$ cat src/rtl/and_gate_tester.sv
// Exhaustive tester for a 2-input AND gate: drives all four input vectors,
// waits a programmable settle time, and records which vectors gave a wrong response.
module and_gate_tester #(
  parameter int unsigned SETTLE_CYCLES = 2
) (
  input  logic       clk,
  input  logic       rst_n,
  input  logic       start,
  input  logic       y_in,
  output logic       a_out,
  output logic       b_out,
  output logic       busy,
  output logic       done,
  output logic       pass,
  output logic [2:0] err_count,
  output logic [3:0] fail_vec
);

  localparam logic [2:0] IDLE   = 3'd0;
  localparam logic [2:0] DRIVE  = 3'd1;
  localparam logic [2:0] SETTLE = 3'd2;
  localparam logic [2:0] CHECK  = 3'd3;
  localparam logic [2:0] DONE   = 3'd4;

  localparam logic [3:0] SETTLE_LOAD = 4'(SETTLE_CYCLES);
  localparam logic       SKIP_SETTLE = (SETTLE_CYCLES == 0);
  localparam logic [2:0] ERR_MAX     = 3'd4;

  logic [2:0] state;
  logic [1:0] idx;
  logic [3:0] settle_cnt;
  logic       mismatch;

  assign busy     = (state != IDLE);
  assign mismatch = (y_in != (a_out & b_out));

  // NOTE: reset is sampled on the clock edge (synchronous), and all state
  // uses non-blocking assignments so every register sees pre-edge values.
  always_ff @(posedge clk) begin
    if (!rst_n) begin
      state      <= IDLE;
      idx        <= 2'd0;
      settle_cnt <= 4'd0;
      a_out      <= 1'b0;
      b_out      <= 1'b0;
      done       <= 1'b0;
      pass       <= 1'b0;
      err_count  <= 3'd0;
      fail_vec   <= 4'd0;
    end else begin
      done <= 1'b0;
      case (state)
        IDLE: begin
          a_out <= 1'b0;
          b_out <= 1'b0;
          if (start) begin
            state     <= DRIVE;
            idx       <= 2'd0;
            pass      <= 1'b0;
            err_count <= 3'd0;
            fail_vec  <= 4'd0;
          end
        end
        DRIVE: begin
          a_out <= idx[1];
          b_out <= idx[0];
          if (SKIP_SETTLE) begin
            state <= CHECK;
          end else begin
            settle_cnt <= SETTLE_LOAD;
            state      <= SETTLE;
          end
        end
        SETTLE: begin
          // Leaving on a count of 1 gives exactly SETTLE_CYCLES cycles here.
          settle_cnt <= settle_cnt - 4'd1;
          if (settle_cnt <= 4'd1) state <= CHECK;
        end
        CHECK: begin
          if (mismatch) begin
            fail_vec[idx] <= 1'b1;
            if (err_count != ERR_MAX) err_count <= err_count + 3'd1;
          end
          if (idx == 2'd3) begin
            state <= DONE;
          end else begin
            idx   <= idx + 2'd1;
            state <= DRIVE;
          end
        end
        DONE: begin
          done  <= 1'b1;
          pass  <= (err_count == 3'd0);
          a_out <= 1'b0;
          b_out <= 1'b0;
          state <= IDLE;
        end
        default: state <= IDLE;
      endcase
    end
  end

endmodule

$ cat config.mk
export PLATFORM = ihp-sg13g2
export DESIGN_NAME = and_gate_tester
export DESIGN_NICKNAME = d
export VERILOG_FILES = /design/src/rtl/and_gate_tester.sv
export SDC_FILE = /design/constraint.sdc
export NUM_CORES = 1
export LEC_CHECK = 0
export ABC_AREA = 1
export BUFFER_PORTS_ARGS = -buffer_cell sg13g2_buf_2
export CORE_MARGIN = 20
export CORE_UTILIZATION = 45
export DETAILED_ROUTE_END_ITERATION = 6
export GPL_TIMING_DRIVEN = 0
export MAX_ROUTING_LAYER = Metal4
export PLACE_DENSITY = 0.67
export SYNTH_ARGS = -nofsm -noshare
export SYNTH_HDL_FRONTEND = slang
export SYNTH_SLANG_ARGS = --single-unit
$ cat constraint.sdc
create_clock -name clk -period 1.25 [get_ports clk]
set_clock_uncertainty 0.05 [all_clocks]
set_input_delay 0.1875 -clock clk [delete_from_list [all_inputs] [get_ports clk]]
set_output_delay 0.1875 -clock clk [all_outputs]
set_load 0.05 [all_outputs]
-- Yosys cells after proc, flatten, opt, wreduce, memory -nomap -nowiden
Cells that the tools add are included.
- register bits: 20
- input port bits: 4
- output and inout bits: 12
- word-level logic and storage cells: 65
- add/sub/neg operators: 3
- order comparisons: 3
- eq/ne operators: 12
- multiplexer cells: 22
- bitwise operators: 2
- reductions and logical operators: 14
- operators with widths (cell ; number):
    $mux W3 ; 6
    $pmux W4 S2 ; 2
    $pmux W3 S4 ; 1
    $ne A2 B2 Y1 const B ; 5
    $mux W4 ; 2
    $reduce_bool A2 Y1 ; 4
    $eq A3 B2 Y1 const B ; 2
    $logic_not A3 Y1 ; 2
    $pmux W1 S2 ; 3
    $pmux W3 S2 ; 1
    $reduce_and A3 Y1 ; 2
    $le A4 B1 Y1 const B ; 1
    $mux W2 ; 2
    $or A4 B4 Y4 ; 1
    $pmux W2 S2 ; 1
    $reduce_and A2 Y1 ; 2
    $reduce_and A4 Y1 ; 1
    $sub A4 B1 Y4 const B ; 1
    $add A3 B1 Y3 const B ; 1
    $eq A3 B1 Y1 const B ; 1
    $eq A3 B3 Y1 const B ; 1
    $lt A2 B3 Y1 const B ; 1
    $mux W1 ; 3
    $ne A3 B3 Y1 const B ; 1
    other kinds (9) ; 9

-- Longest topological paths before layout
Gate-level depths: netlist of the first run.
- word-level depth: 7
- mapped depth: 8
- depth with buffers taken out: 8

-- Worst setup path before layout of the first run
OpenSTA, ideal clock, no wires.
- path kind: register -> register
- start point: reg state[0]
- end point: reg pass
- setup time: 0.126 ns
- arrival time: 0.809 ns
- data required time: 1.074 ns
- setup slack: 0.264 ns
- stages on the path, launching flop included: 6
- buffers on the path: 0
- period minus slack after synthesis: 0.986 ns
- cells stage by stage: dfrbpq_1 nor2_2 nand2_1 nor2_1 o21ai_1 a21oi_1
- longest elaborated chain between the ends: 3
- elaborated cells between the ends (all ways): 6
- those cells by class: eq/ne (2); mux (1); reduce/logical (3)
- RTL lines (item ; line ; RTL):
    from (decl) ; 29 ; logic [2:0] state;
    from (signal assigned) ; 41 ; state <= IDLE;
    from (signal assigned) ; 57 ; state <= DRIVE;
    from (signal assigned) ; 68 ; state <= CHECK;
    $eq A3 B3 Y1 / $logic_not A3 Y1 (equally long branches) ; 52 ; case (state)
    $reduce_bool A2 Y1 (no line) / $ne A2 B2 Y1 (equally long branches) ; - ;
    $reduce_and A2 Y1 (no line) ; - ;
    to (signal assigned) ; 93 ; pass <= (err_count == 3'd0);
    to (decl) ; 14 ; output logic pass,
Parallel ways exist; a longest one is shown, timed or not.
A chain may end at the register's enable or synchronous reset.

-- Final worst setup path of the first run
- start point: reg state[2]
- end point: reg err_count[1]
- longest elaborated chain between the ends: 3
- elaborated cells between the ends (all ways): 8
- those cells by class: eq/ne (4); mux (1); reduce/logical (3)
- RTL lines (item ; line ; RTL):
    $eq A3 B2 Y1 / $logic_not A3 Y1 (equally long branches) ; 52 ;
    $ne A2 B2 Y1 (no line) / $reduce_bool A2 Y1 (equally long branches) ; - ;
    $reduce_and A4 Y1 (no line) ; - ;
    to (signal assigned) ; 82 ; if (err_count != ERR_MAX) err_count <= err_count + 3'd1;
    to (decl) ; 15 ; output logic [2:0] err_count,
Parallel ways exist; a longest one is shown, timed or not.

==> results of run 1 <==
==> per-layer routing <==
metal	vias up	share of wire, %	track usage (%)
Metal1	487	-	-
Metal2	376	55	10.7
Metal3	6	45	6.93
Metal4	0	0.64	0
Metal5	-	0	-
==> worst reg2reg max path: stages, from the launching register on <==
cell	delay, ns
dfrbpq_1	0.27
inv_8	0.05
nand3_1	0.20
nand2_2	0.14
nand3_1	0.13
nand2_1	0.05
nand2_1	0.06
nor2b_2	0.05
==> power by group through the flow <==
stage	Sequential [W]	Combinational, W	Clock [W]
floorplan	0.000970	0.000142	0
global route	0.000942	0.000238	0.000250
CTS	0.000940	0.000212	0.000221
global placement	0.000952	0.000206	0
detailed placement	0.000955	0.000211	0
finish	0.000941	0.000215	0.000213
==> final timing paths <==
path / startpoint / cells after the start / slack [ns] / to
max: state[2] / 7 / 0.14 / err_count[1]
min: rst_n / 3 / 0.12 / err_count[2]
max reg2reg: state[2] / 7 / 0.14 / err_count[1]
min reg2reg: fail_vec[0] / 2 / 0.25 / fail_vec[0]
==> per-stage QoR <==
step / power [W] / setup WS (ns) / utilization (%) / hold WS, ns / cells
detailed placement: 0.00117 / 0.130 / 55.6 / 0.235 / 161
CTS: 0.00137 / 0.109 / 56.8 / 0.115 / 166
global placement: 0.00116 / 0.193 / 55.4 / 0.231 / 160
floorplan: 0.00111 / 0.264 / - / 0.223 / 145
finish: 0.00137 / 0.139 / 57.0 / 0.122 / 166
global route: 0.00143 / 0.0480 / 57.0 / 0.103 / 166
==> cell families after synthesis <==
kind of cell / after synthesis
DFF: 20
buffers and inverters: 19
and+or+nand+nor: 69
xor gates and xnor gates: 1
AOI/OAI and AO/OA: 16
other: 1
==> repair_timing <==
item | 4_1_cts | 5_1_grt
hold buffers | 0 | 0
setup buffers | 0 | 0
resized for setup | 0 | 1
endpoints found under the setup margin | 0 | 3
==> synthesized netlist by cell type <==
library cell / n / area (µm²)
a21oi_1: 11 / 99.8
a22oi_1: 3 / 32.5
and2_1: 1 / 9.07
buf_1: 1 / 7.26
dfrbpq_1: 20 / 980
inv_1: 16 / 87.1
inv_4: 1 / 10.9
inv_8: 1 / 18.1
nand2_1: 21 / 152
nand2_2: 2 / 21.8
nand2b_1: 3 / 27.2
nand3_1: 7 / 63.5
nand3b_1: 1 / 12.7
nand4_1: 3 / 32.7
nor2_1: 12 / 87.1
nor2_2: 1 / 10.9
nor2b_1: 5 / 45.4
nor2b_2: 2 / 25.4
nor3_1: 10 / 90.7
nor4_1: 1 / 10.9
o21ai_1: 2 / 18.1
tiehi: 1 / 7.26
xor2_1: 1 / 14.5
==> layout by cell type (no fill, tap or decap) <==
| master | count |
|---|---|
| nand2_1 | 21 |
| dfrbpq_1 | 20 |
| tiehi | 20 |
| buf_2 | 20 |
| inv_1 | 16 |
| nor2_1 | 12 |
| a21oi_1 | 11 |
| nor3_1 | 9 |
| nand3_1 | 7 |
| nor2b_1 | 5 |
| a22oi_1 | 3 |
| nand2b_1 | 3 |
| nand4_1 | 3 |
| buf_1 | 2 |
| nand2_2 | 2 |
| nor2b_2 | 2 |
| o21ai_1 | 2 |
| nor2_2 | 1 |
| inv_8 | 1 |
| nor3_2 | 1 |
| inv_4 | 1 |
| nor4_1 | 1 |
| xor2_1 | 1 |
| and2_1 | 1 |
| nand3b_1 | 1 |
==> registers in the layout (all words and copies together) (netlist names) <==
signal	cells
pass	1
fail_vec	4
settle_cnt	4
err_count	3
done	1
state	3
idx	2
a_out	1
b_out	1
==> final cells by class <==
class | instances | area, µm²
Inverter | 18 | 116
Multi-Input combinational cell | 86 | 762
Fill cell | 214 | 1660
Tie cell | 20 | 145
Clock buffer | 5 | 45.4
Timing Repair Buffer | 16 | 143
Buffer | 1 | 7.26
Sequential cell | 20 | 980
==> out/qor_table.md, run 1 <==
| Step | Quantity | Value |
| --- | --- | --- |
| sta | Actual transition at the worst max-transition pin | 0.229 ns |
| floorplan | Tap cell count | 0 |
| grt | Global-route wire length before repair | 5010 µm |
| clock tree | Clk sinks | 20 |
| yosys | Mapped Avg Cell Area | 14.8 µm² |
| routing | Iteration-0 DRC count of the detailed router | 43 |
| clock tree | TritonCTS clock tree | done |
| pwr | Net switching component of the power | 0.000300 W |
| worst setup path | Buffering stage count on the worst path with inverters included | 1 |
| pwr | Cell-internal power | 0.00107 W |
| routing | Routed via count divided by cell count | 5.23 |
| worst setup path | Slowest Stage Delay on Critical Path | 0.27 ns |
| clock tree | Maximum number of buffers from clock root to sink | 2 |
| worst setup path | Arrival @ worst endpoint | 1.14 ns |
| yosys | Dominant combinational cell family by area after synthesis | simple AND/OR/NAND/NOR gates |
| yosys | Area of the mapped netlist | 0.00187 mm² |
| clock tree | TritonCTS Buffers | 5 |
| routing | Total iterations of the first detailed-routing run | 4 |
| floorplan | Area enclosed by the die boundary | 0.0109 mm² |
| floorplan | Placeable Area | 0.00386 mm² |
| grt | Largest net degree at the start of global routing | 9 |
| pwr | Largest vdd supply drop | 4.03 mV |
| routing | Via count | 869 |
| sta | Final count of negative-setup-slack endpoints | 0 |
| routing | Post-DR wirelength/cell | 18.7 µm |
| routing | Metal2 WL | 1700 µm |
| routing | Metal3 routed WL | 1390 µm |
| sta | RSZ-0062 raised after global routing | false |
| sta | Pins over their fanout limit | 0 |
| yosys | Proportion of synthesized area in mux cells | 0% |
| clock tree | Number of levels in the clock H-tree | 2 |
| pwr | PwrDens | 622 mW/mm² |
| worst setup path | Largest driver fanout on the critical path | 7 |
| worst setup path | CP Capture Type | register |
| min path | Min-delay worst type | in -> reg |
| layout | Diodes inserted | 0 |
| worst setup path | Category of the critical setup timing path | reg -> reg |
| layout | Number of nets in the layout | 172 |
| worst setup path | Chain of cells forming the critical path | inv_8 -> nand3_1 -> nand2_2 -> nand3_1 -> nand2_1 -> nand2_1 -> nor2b_2 |
| sta | Min cycle time layout | 1.11 ns |
| clock tree | Clock Pin Slew Worst Setup and Hold Paths | 0.06 ns |
| yosys | Number of synthesis warnings | 1 |
| place | Buffers on Ports | 15 |
| place | Placed inst area | 0.00215 mm² |
| pwr | Share of total power consumed by net switching | 21.9% |
| worst setup path | Required time of the critical path | 1.28 ns |
| yosys | Synthesized-area fraction occupied by ao, oa, aoi and oai cells | 8.07% |
| sta | Max transition margin | 90.9% |
| pwr | Clock network fraction of total power | 15.5% |
| layout | Share of cells above drive strength 1 | 16.9% |
| grt | Overall global routing resource usage | 5.98% |
| pwr | Cell leakage power | 111 nW |
| worst setup path | Startpoint type of the worst setup path | register |
| pwr | Fraction of power consumed by combinational cells | 15.7% |
| floorplan | Num rows | 16 |
| sta | Final-report hold violation count | 0 |
| routing | Aggregate routed wire length | 3110 µm |
| floorplan | Vertical extent of the die | 104 µm |
| yosys | Part of the Yosys area used for sequential elements | 52.5% |
| layout | Layout overhead on the synthesized area | 17.9% |
| yosys | Flop and latch count out of synthesis | 20 |
| grt | Via count of the first global-routing pass | 883 |
| routing | DRC violation count after routing | 0 |
| layout | Non-Filler Cell Area, Final | 0.00220 mm² |
| floorplan | Die width | 104 µm |
| sta | TNS Setup | 0 ns |
| yosys | Post-synthesis share of cell area spent on and, or, nand and nor gates | 31.6% |
| run | Maximum capacitance violations | 0 |
| routing | Remaining antenna violation count | 0 |
| grt | Grt total ovfl | 0 |
| yosys | Xor-xnor portion of the synthesized cell area | 0.778% |
| yosys | Cell count after synthesis | 126 |
| sta | Number of pins with negative max-slew slack in the final report | 0 |
| yosys | Unique masters post-synth | 23 |
| clock tree | Clk Tree Root Cell | buf_2 |
| pwr | Register share of total power | 68.8% |
| sta | Max Freq | 900 MHz |
| run status | Result of the run | finished clean |
| routing | WL Metal4 | 20 µm |
| place | Dpl hpwl | 2450 µm |
| floorplan | Ports placed on the boundary | 16 |
| worst setup path | Cell family with the largest share of critical-path delay | simple AND/OR/NAND/NOR gates |
| grt | Initial antenna violation count | 0 |
| sta | Post-route fraction of the period consumed by the critical path | 88.9% |
| worst setup path | Slowest cell on the critical path | dfrbpq_1 |
| floorplan | Initial Utilization | 48.3% |
| place | RD Place Congestion | 0.603 |
| clock tree | Insertion delay of the later-clocked pin in the worst-skew pair | 0.19 ns |
Note: power is estimated with default switching activity, not from simulation.
==> inputs of run 2 (changes only) <==
- CTS_BUF_LIST: not set -> sg13g2_buf_8 sg13g2_buf_16
==> out/qor_table.md, run 2 (same netlist as run 1, synthesis figures left out) <==
| Step | Quantity | Value | vs previous |
| --- | --- | --- | --- |
| run status | Result of the run | finished clean |  |
| place | Buffers on Ports | 15 | unchanged |
| grt | Global-route wire length before repair | 5050 µm | +0.72% |
| sta | Min cycle time layout | 1.11 ns | -0.00456 ns |
| clock tree | Clock Pin Slew Worst Setup and Hold Paths | 0.03 ns | -0.03 ns |
| sta | Final count of negative-setup-slack endpoints | 0 | unchanged |
| grt | Grt total ovfl | 0 | unchanged |
| floorplan | Tap cell count | 0 | unchanged |
| sta | Final-report hold violation count | 0 | unchanged |
| layout | Leading cell types in the layout, fill and taps excluded | nand2_1 (21), dfrbpq_1 (20), tiehi (20) |  |
| clock tree | Hold buffer count at CTS | 0 | unchanged |
| sta | Worst hold slack across all endpoints | 0.183 ns | +0.0613 ns |
| routing | Total iterations of the first detailed-routing run | 4 | unchanged |
| sta | Actual transition at the worst max-transition pin | 0.234 ns | +0.00455 ns |
| pwr | Cell-internal power | 0.00129 W | +21% |
| layout | Utilization after layout | 58.8% | +1.9 points |
| routing | Via count | 868 | -0.12% |
| layout | Layout Cells excl Fill | 166 | unchanged |
| floorplan | Placeable Area | 0.00386 mm² | unchanged |
| pwr | PwrDens | 713 mW/mm² | +15% |
| place | RD Place Congestion | 0.603 | unchanged |
| floorplan | Initial Utilization | 48.3% | unchanged |
| routing | Post-DR wirelength/cell | 18.9 µm | +1.1% |
| routing | DRC violation count after routing | 0 | unchanged |
| floorplan | Area enclosed by the die boundary | 0.0109 mm² | unchanged |
| clock tree | Number of levels in the clock H-tree | 2 | unchanged |
| routing | Aggregate routed wire length | 3150 µm | +1.1% |
| layout | Largest registers in the final layout | fail_vec (4), settle_cnt (4) |  |
| grt | Overall global routing resource usage | 6.02% | +0.041 points |
| clock tree | Clk Tree Root Cell | buf_8 |  |
| sta | Pins over their fanout limit | 0 | unchanged |
| layout | Number of nets in the layout | 172 | unchanged |
| sta | Post-route fraction of the period consumed by the critical path | 88.5% | -0.36 points |
| pwr | Cell leakage power | 109 nW | -2.3% |
| worst setup path | Largest driver fanout on the critical path | 7 | unchanged |
| worst setup path | Arrival @ worst endpoint | 1.08 ns | -0.06 ns |
| grt | Initial antenna violation count | 0 | unchanged |
| worst setup path | Category of the critical setup timing path | reg -> reg |  |
| pwr | Net switching component of the power | 0.000329 W | +9.7% |
| sta | Number of pins with negative max-slew slack in the final report | 0 | unchanged |
| layout | Share of cells above drive strength 1 | 16.9% | unchanged |
| pwr | Clock network fraction of total power | 28.1% | +13 points |
| routing | Iteration-0 DRC count of the detailed router | 44 | +2.3% |
| worst setup path | Startpoint type of the worst setup path | register |  |
| sta | Max transition margin | 90.7% | -0.18 points |
| layout | Most common library cell in the layout ignoring fill and taps | nand2_1 |  |
| layout | Filler cells | 212 | -0.93% |
| layout | Diodes inserted | 0 | unchanged |
| grt | Via count of the first global-routing pass | 880 | -0.34% |
| place | Dpl hpwl | 2450 µm | unchanged |
| clock tree | TritonCTS clock tree | done |  |
| pwr | Share of total power consumed by net switching | 20.3% | -1.6 points |
| worst setup path | Required time of the critical path | 1.22 ns | -0.06 ns |
| clock tree | Clk sinks | 20 | unchanged |
| worst setup path | CP Capture Type | register |  |
| clock tree | Insertion delay of the later-clocked pin in the worst-skew pair | 0.14 ns | -0.05 ns |
| pwr | Largest vdd supply drop | 5.39 mV | +34% |
| pwr | Fraction of power consumed by combinational cells | 13.3% | -2.4 points |
| floorplan | Ports placed on the boundary | 16 | unchanged |
| layout | Layout overhead on the synthesized area | 21.8% |  |
| sta | TNS Setup | 0 ns | unchanged |
| floorplan | Num rows | 16 | unchanged |
| run | Maximum capacitance violations | 0 | unchanged |
| pwr | Register share of total power | 58.6% | -10 points |
| routing | Routed via count divided by cell count | 5.23 | -0.12% |
| clock tree | TritonCTS Buffers | 5 | unchanged |
| floorplan | Die width | 104 µm | unchanged |
| min path | Min-delay worst type | in -> reg |  |
| grt | Largest net degree at the start of global routing | 9 | unchanged |
| floorplan | Vertical extent of the die | 104 µm | unchanged |
| routing | Remaining antenna violation count | 0 | unchanged |
| clock tree | Maximum number of buffers from clock root to sink | 2 | unchanged |
| sta | Max Freq | 904 MHz | +0.41% |
| place | Total placed cells including tap cells | 161 | unchanged |
| sta | RSZ-0062 raised after global routing | false |  |
| clock tree | Number of buffers inserted by post-CTS setup repair | 0 | unchanged |
| clock tree | Post-CTS sizing | 0 | unchanged |
==> run 2: area by class of cell <==
class | count | area [µm²] | area share (%)
Buffer | 1 | 7.26 | 0.319
Tie cell | 20 | 145 | 6.39
Multi-Input combinational cell | 86 | 762 | 33.5
Inverter | 18 | 116 | 5.11
Timing Repair Buffer | 16 | 143 | 6.31
Sequential cell | 20 | 980 | 43.1
Clock buffer | 5 | 118 | 5.19
==> run 2: routing by layer <==
layer	vias up	GRT usage, %	wire length (µm)
Metal1	489	-	-
Metal2	375	11.3	1770
Metal3	4	6.56	1360
Metal4	0	0	12
Metal5	-	-	0
==> run 2: worst max-delay path, cell delays in order (launching register included) <==
cell      delay [ns]
dfrbpq_1        0.25
inv_8           0.05
nand3_1         0.21
nand2_2         0.15
nand3_1         0.13
nand2_1         0.05
nand2_1         0.06
nor2b_2         0.05
==> run 2: stage by stage <==
step	total power, W	setup WS (ns)	cell area, µm²
2_1_floorplan	0.00111	0.264	2000
3_3_place_gp	0.00116	0.193	2140
3_5_place_dp	0.00117	0.130	2150
4_1_cts	0.00162	0.123	2260
5_1_grt	0.00168	0.0693	2270
6_report	0.00162	0.144	2270
==> run 2: final timing paths <==
check,startpoint,slack (ns),cells after the start,end
worst min register to register,fail_vec[0],0.24,2,fail_vec[0]
worst min-delay path,rst_n,0.18,3,err_count[2]
worst max register to register,state[2],0.14,7,err_count[1]
worst max-delay path,state[2],0.14,7,err_count[1]
==> run 2: power groups by stage <==
stage | registers (W) | logic (W) | clock network [W]
final | 0.000949 | 0.000215 | 0.000456
after global routing | 0.000953 | 0.000238 | 0.000490
after CTS | 0.000948 | 0.000212 | 0.000464
after detailed placement | 0.000955 | 0.000211 | 0
after global placement | 0.000952 | 0.000206 | 0
after floorplan | 0.000970 | 0.000142 | 0
==> inputs of run 3 (changes only) <==
- SLEW_MARGIN: not set -> 20
- clock period: 1.25 -> 1.1 ns (I/O delays scaled with it)
==> out/qor_table.md, run 3 (same netlist as run 1, synthesis figures left out) <==
| Step | Quantity | Value | vs previous |
| --- | --- | --- | --- |
| floorplan | Area enclosed by the die boundary | 0.0109 mm² | unchanged |
| worst setup path | Slowest cell on the critical path | dfrbpq_1 |  |
| layout | Most common library cell in the layout ignoring fill and taps | nand2_1 |  |
| clock tree | Insertion delay of the later-clocked pin in the worst-skew pair | 0.14 ns | about the same |
| routing | Remaining antenna violation count | 0 | unchanged |
| worst setup path | Chain of cells forming the critical path | nor2_2 -> nand3_1 -> nand2_2 -> nand3_1 -> nand2_1 -> nand2_1 -> nor2b_2 |  |
| grt | Largest net degree at the start of global routing | 9 | unchanged |
| clock tree | Clk Tree Root Cell | buf_8 |  |
| sta | TNS Setup | 0 ns | unchanged |
| grt | Global-route wire length before repair | 5090 µm | +0.85% |
| place | Dpl hpwl | 2450 µm | unchanged |
| grt | Grt total ovfl | 0 | unchanged |
| clock tree | TritonCTS clock tree | done |  |
| min path | Worst Min Path Start | rst_n |  |
| worst setup path | Arrival @ worst endpoint | 0.99 ns | -0.09 ns |
| layout | Share of cells above drive strength 1 | 17.9% | +0.99 points |
| routing | DRC violation count after routing | 0 | unchanged |
| routing | Via count | 866 | -0.23% |
| worst setup path | Startpoint type of the worst setup path | register |  |
| floorplan | Placeable Area | 0.00386 mm² | unchanged |
| worst setup path | Slowest Stage Delay on Critical Path | 0.22 ns | -0.03 ns |
| layout | Layout Cells excl Fill | 168 | +1.2% |
| sta | Pins over their fanout limit | 0 | unchanged |
| run | Maximum capacitance violations | 0 | unchanged |
| layout | Leading cell types in the layout, fill and taps excluded | nand2_1 (21), tiehi (20), dfrbpq_1 (19) |  |
| min path | Sink of the worst hold path | err_count[2] |  |
| worst setup path | CP Capture Type | register |  |
| run status | Result of the run | finished clean |  |
| grt | Via count of the first global-routing pass | 880 | unchanged |
| worst setup path | Endpoint of the lowest-slack register-to-register path | err_count[1] |  |
| routing | Total iterations of the first detailed-routing run | 4 | unchanged |
| place | Total placed cells including tap cells | 161 | unchanged |
| worst setup path | Largest driver fanout on the critical path | 7 | unchanged |
| place | Buffers on Ports | 15 | unchanged |
| floorplan | Num rows | 16 | unchanged |
| pwr | Cell leakage power | 106 nW | -2.1% |
| layout | Layout overhead on the synthesized area | 23.1% |  |
| sta | Max transition margin | 91.9% | +1.3 points |
| clock tree | Clock Pin Slew Worst Setup and Hold Paths | 0.03 ns | about the same |
| routing | Iteration-0 DRC count of the detailed router | 48 | +9.1% |
| sta | Number of pins with negative max-slew slack in the final report | 0 | unchanged |
| clock tree | Number of levels in the clock H-tree | 2 | unchanged |
| floorplan | Initial Utilization | 48.3% | unchanged |
| floorplan | Tap cell count | 0 | unchanged |
| sta | RSZ-0062 raised after global routing | false |  |
| sta | Final count of negative-setup-slack endpoints | 0 | unchanged |
| clock tree | Hold buffer count at CTS | 0 | unchanged |
| clock tree | Clk sinks | 20 | unchanged |
| sta | Post-route fraction of the period consumed by the critical path | 92.6% | +4.1 points |
| worst setup path | Reg2Reg Launch Point | state[1] |  |
| worst setup path | Worst reg2reg setup slack | 0.08 ns | -0.06 ns |
| layout | Number of nets in the layout | 174 | +1.2% |
| min path | Cells on Worst Hold Path | 3 | unchanged |
| routing | Routed via count divided by cell count | 5.15 | -1.4% |
| floorplan | Vertical extent of the die | 104 µm | unchanged |
| worst setup path | Buffering stage count on the worst path with inverters included | 0 | -1 |
| worst setup path | Category of the critical setup timing path | reg -> reg |  |
| worst setup path | Cell family with the largest share of critical-path delay | simple AND/OR/NAND/NOR gates |  |
| sta | Min cycle time layout | 1.02 ns | -0.0879 ns |
| pwr | PwrDens | 805 mW/mm² | +13% |
| routing | Aggregate routed wire length | 3190 µm | +1.6% |
| layout | Diodes inserted | 0 | unchanged |
| worst setup path | Number of cells traversed by the worst register-to-register path | 7 | unchanged |
| place | RD Place Congestion | 0.603 | unchanged |
| floorplan | Ports placed on the boundary | 16 | unchanged |
| floorplan | Die width | 104 µm | unchanged |
| grt | Initial antenna violation count | 0 | unchanged |
| clock tree | TritonCTS Buffers | 5 | unchanged |
| layout | Largest registers in the final layout | fail_vec (4), settle_cnt (4) |  |
| pwr | Largest vdd supply drop | 6.01 mV | +12% |
| grt | Overall global routing resource usage | 6.09% | +0.068 points |
| sta | Actual transition at the worst max-transition pin | 0.202 ns | -0.0315 ns |
| sta | Final-report hold violation count | 0 | unchanged |
| routing | Post-DR wirelength/cell | 19.0 µm | +0.35% |
| min path | Min-delay worst type | in -> reg |  |
| clock tree | Maximum number of buffers from clock root to sink | 2 | unchanged |
| worst setup path | Required time of the critical path | 1.07 ns | -0.15 ns |
| sta | Max Freq | 982 MHz | +8.6% |
==> run 3: layout make-up <==
class	count	area [µm²]
flip-flops and latches	20	982
repair buffers	18	165
plain buffers	1	7.26
tie cells	20	145
clock buffers	5	118
fillers	217	1570
multi-input cells	86	762
inverters	18	116
==> run 3: metrics by stage <==
stage,hold slack (ns),total power (W),area [µm²],setup slack [ns],utilization [%]
global placement,0.231,0.00132,2140,0.0428,55.4
detailed placement,0.235,0.00133,2150,-0.0200,55.6
global route,0.166,0.00192,2300,0.0100,59.4
CTS,0.159,0.00185,2270,0.0159,58.8
finish,0.159,0.00185,2300,0.0814,59.4
floorplan,0.201,0.00126,2000,0.114,-
==> run 3: worst min-delay path: cells and delay by family <==
family | cells | cell delay (ns)
buffers and inverters | 1 | 0.08
and+or+nand+nor | 2 | 0.07
==> run 3: worst max-delay path by stage <==
stage	from	endpoint	slack [ns]	depth (start not counted)
global placement	state[2]	fail_vec[1]	0.04	7
global route	state[0]	err_count[1]	0.01	7
CTS	state[2]	fail_vec[1]	0.02	7
detailed placement	state[2]	settle_cnt[2]	-0.02	4
floorplan	state[0]	pass	0.11	5
finish	state[1]	err_count[1]	0.08	7
==> run 3: what timing repair did <==
item | 4_1_cts | 5_1_grt
cloned | 0 | 0
resized for setup | 1 | 1
setup buffers | 0 | 2
pin swaps | 0 | 1
setup endpoints to repair | 1 | 6
==> run 3: per-layer routing <==
layer	routed length (µm)	GRT usage [%]
Metal3	1380	6.60
Metal2	1800	11.5
Metal5	0	-
Metal4	13	0
==> run 3: where the power goes <==
| part | internal (W) | switching [W] |
|---|---|---|
| sequential | 0.00105 | 0.0000318 |
| combinational | 0.0000887 | 0.000161 |
| clock | 0.000334 | 0.000185 |
| total | 0.00147 | 0.000377 |
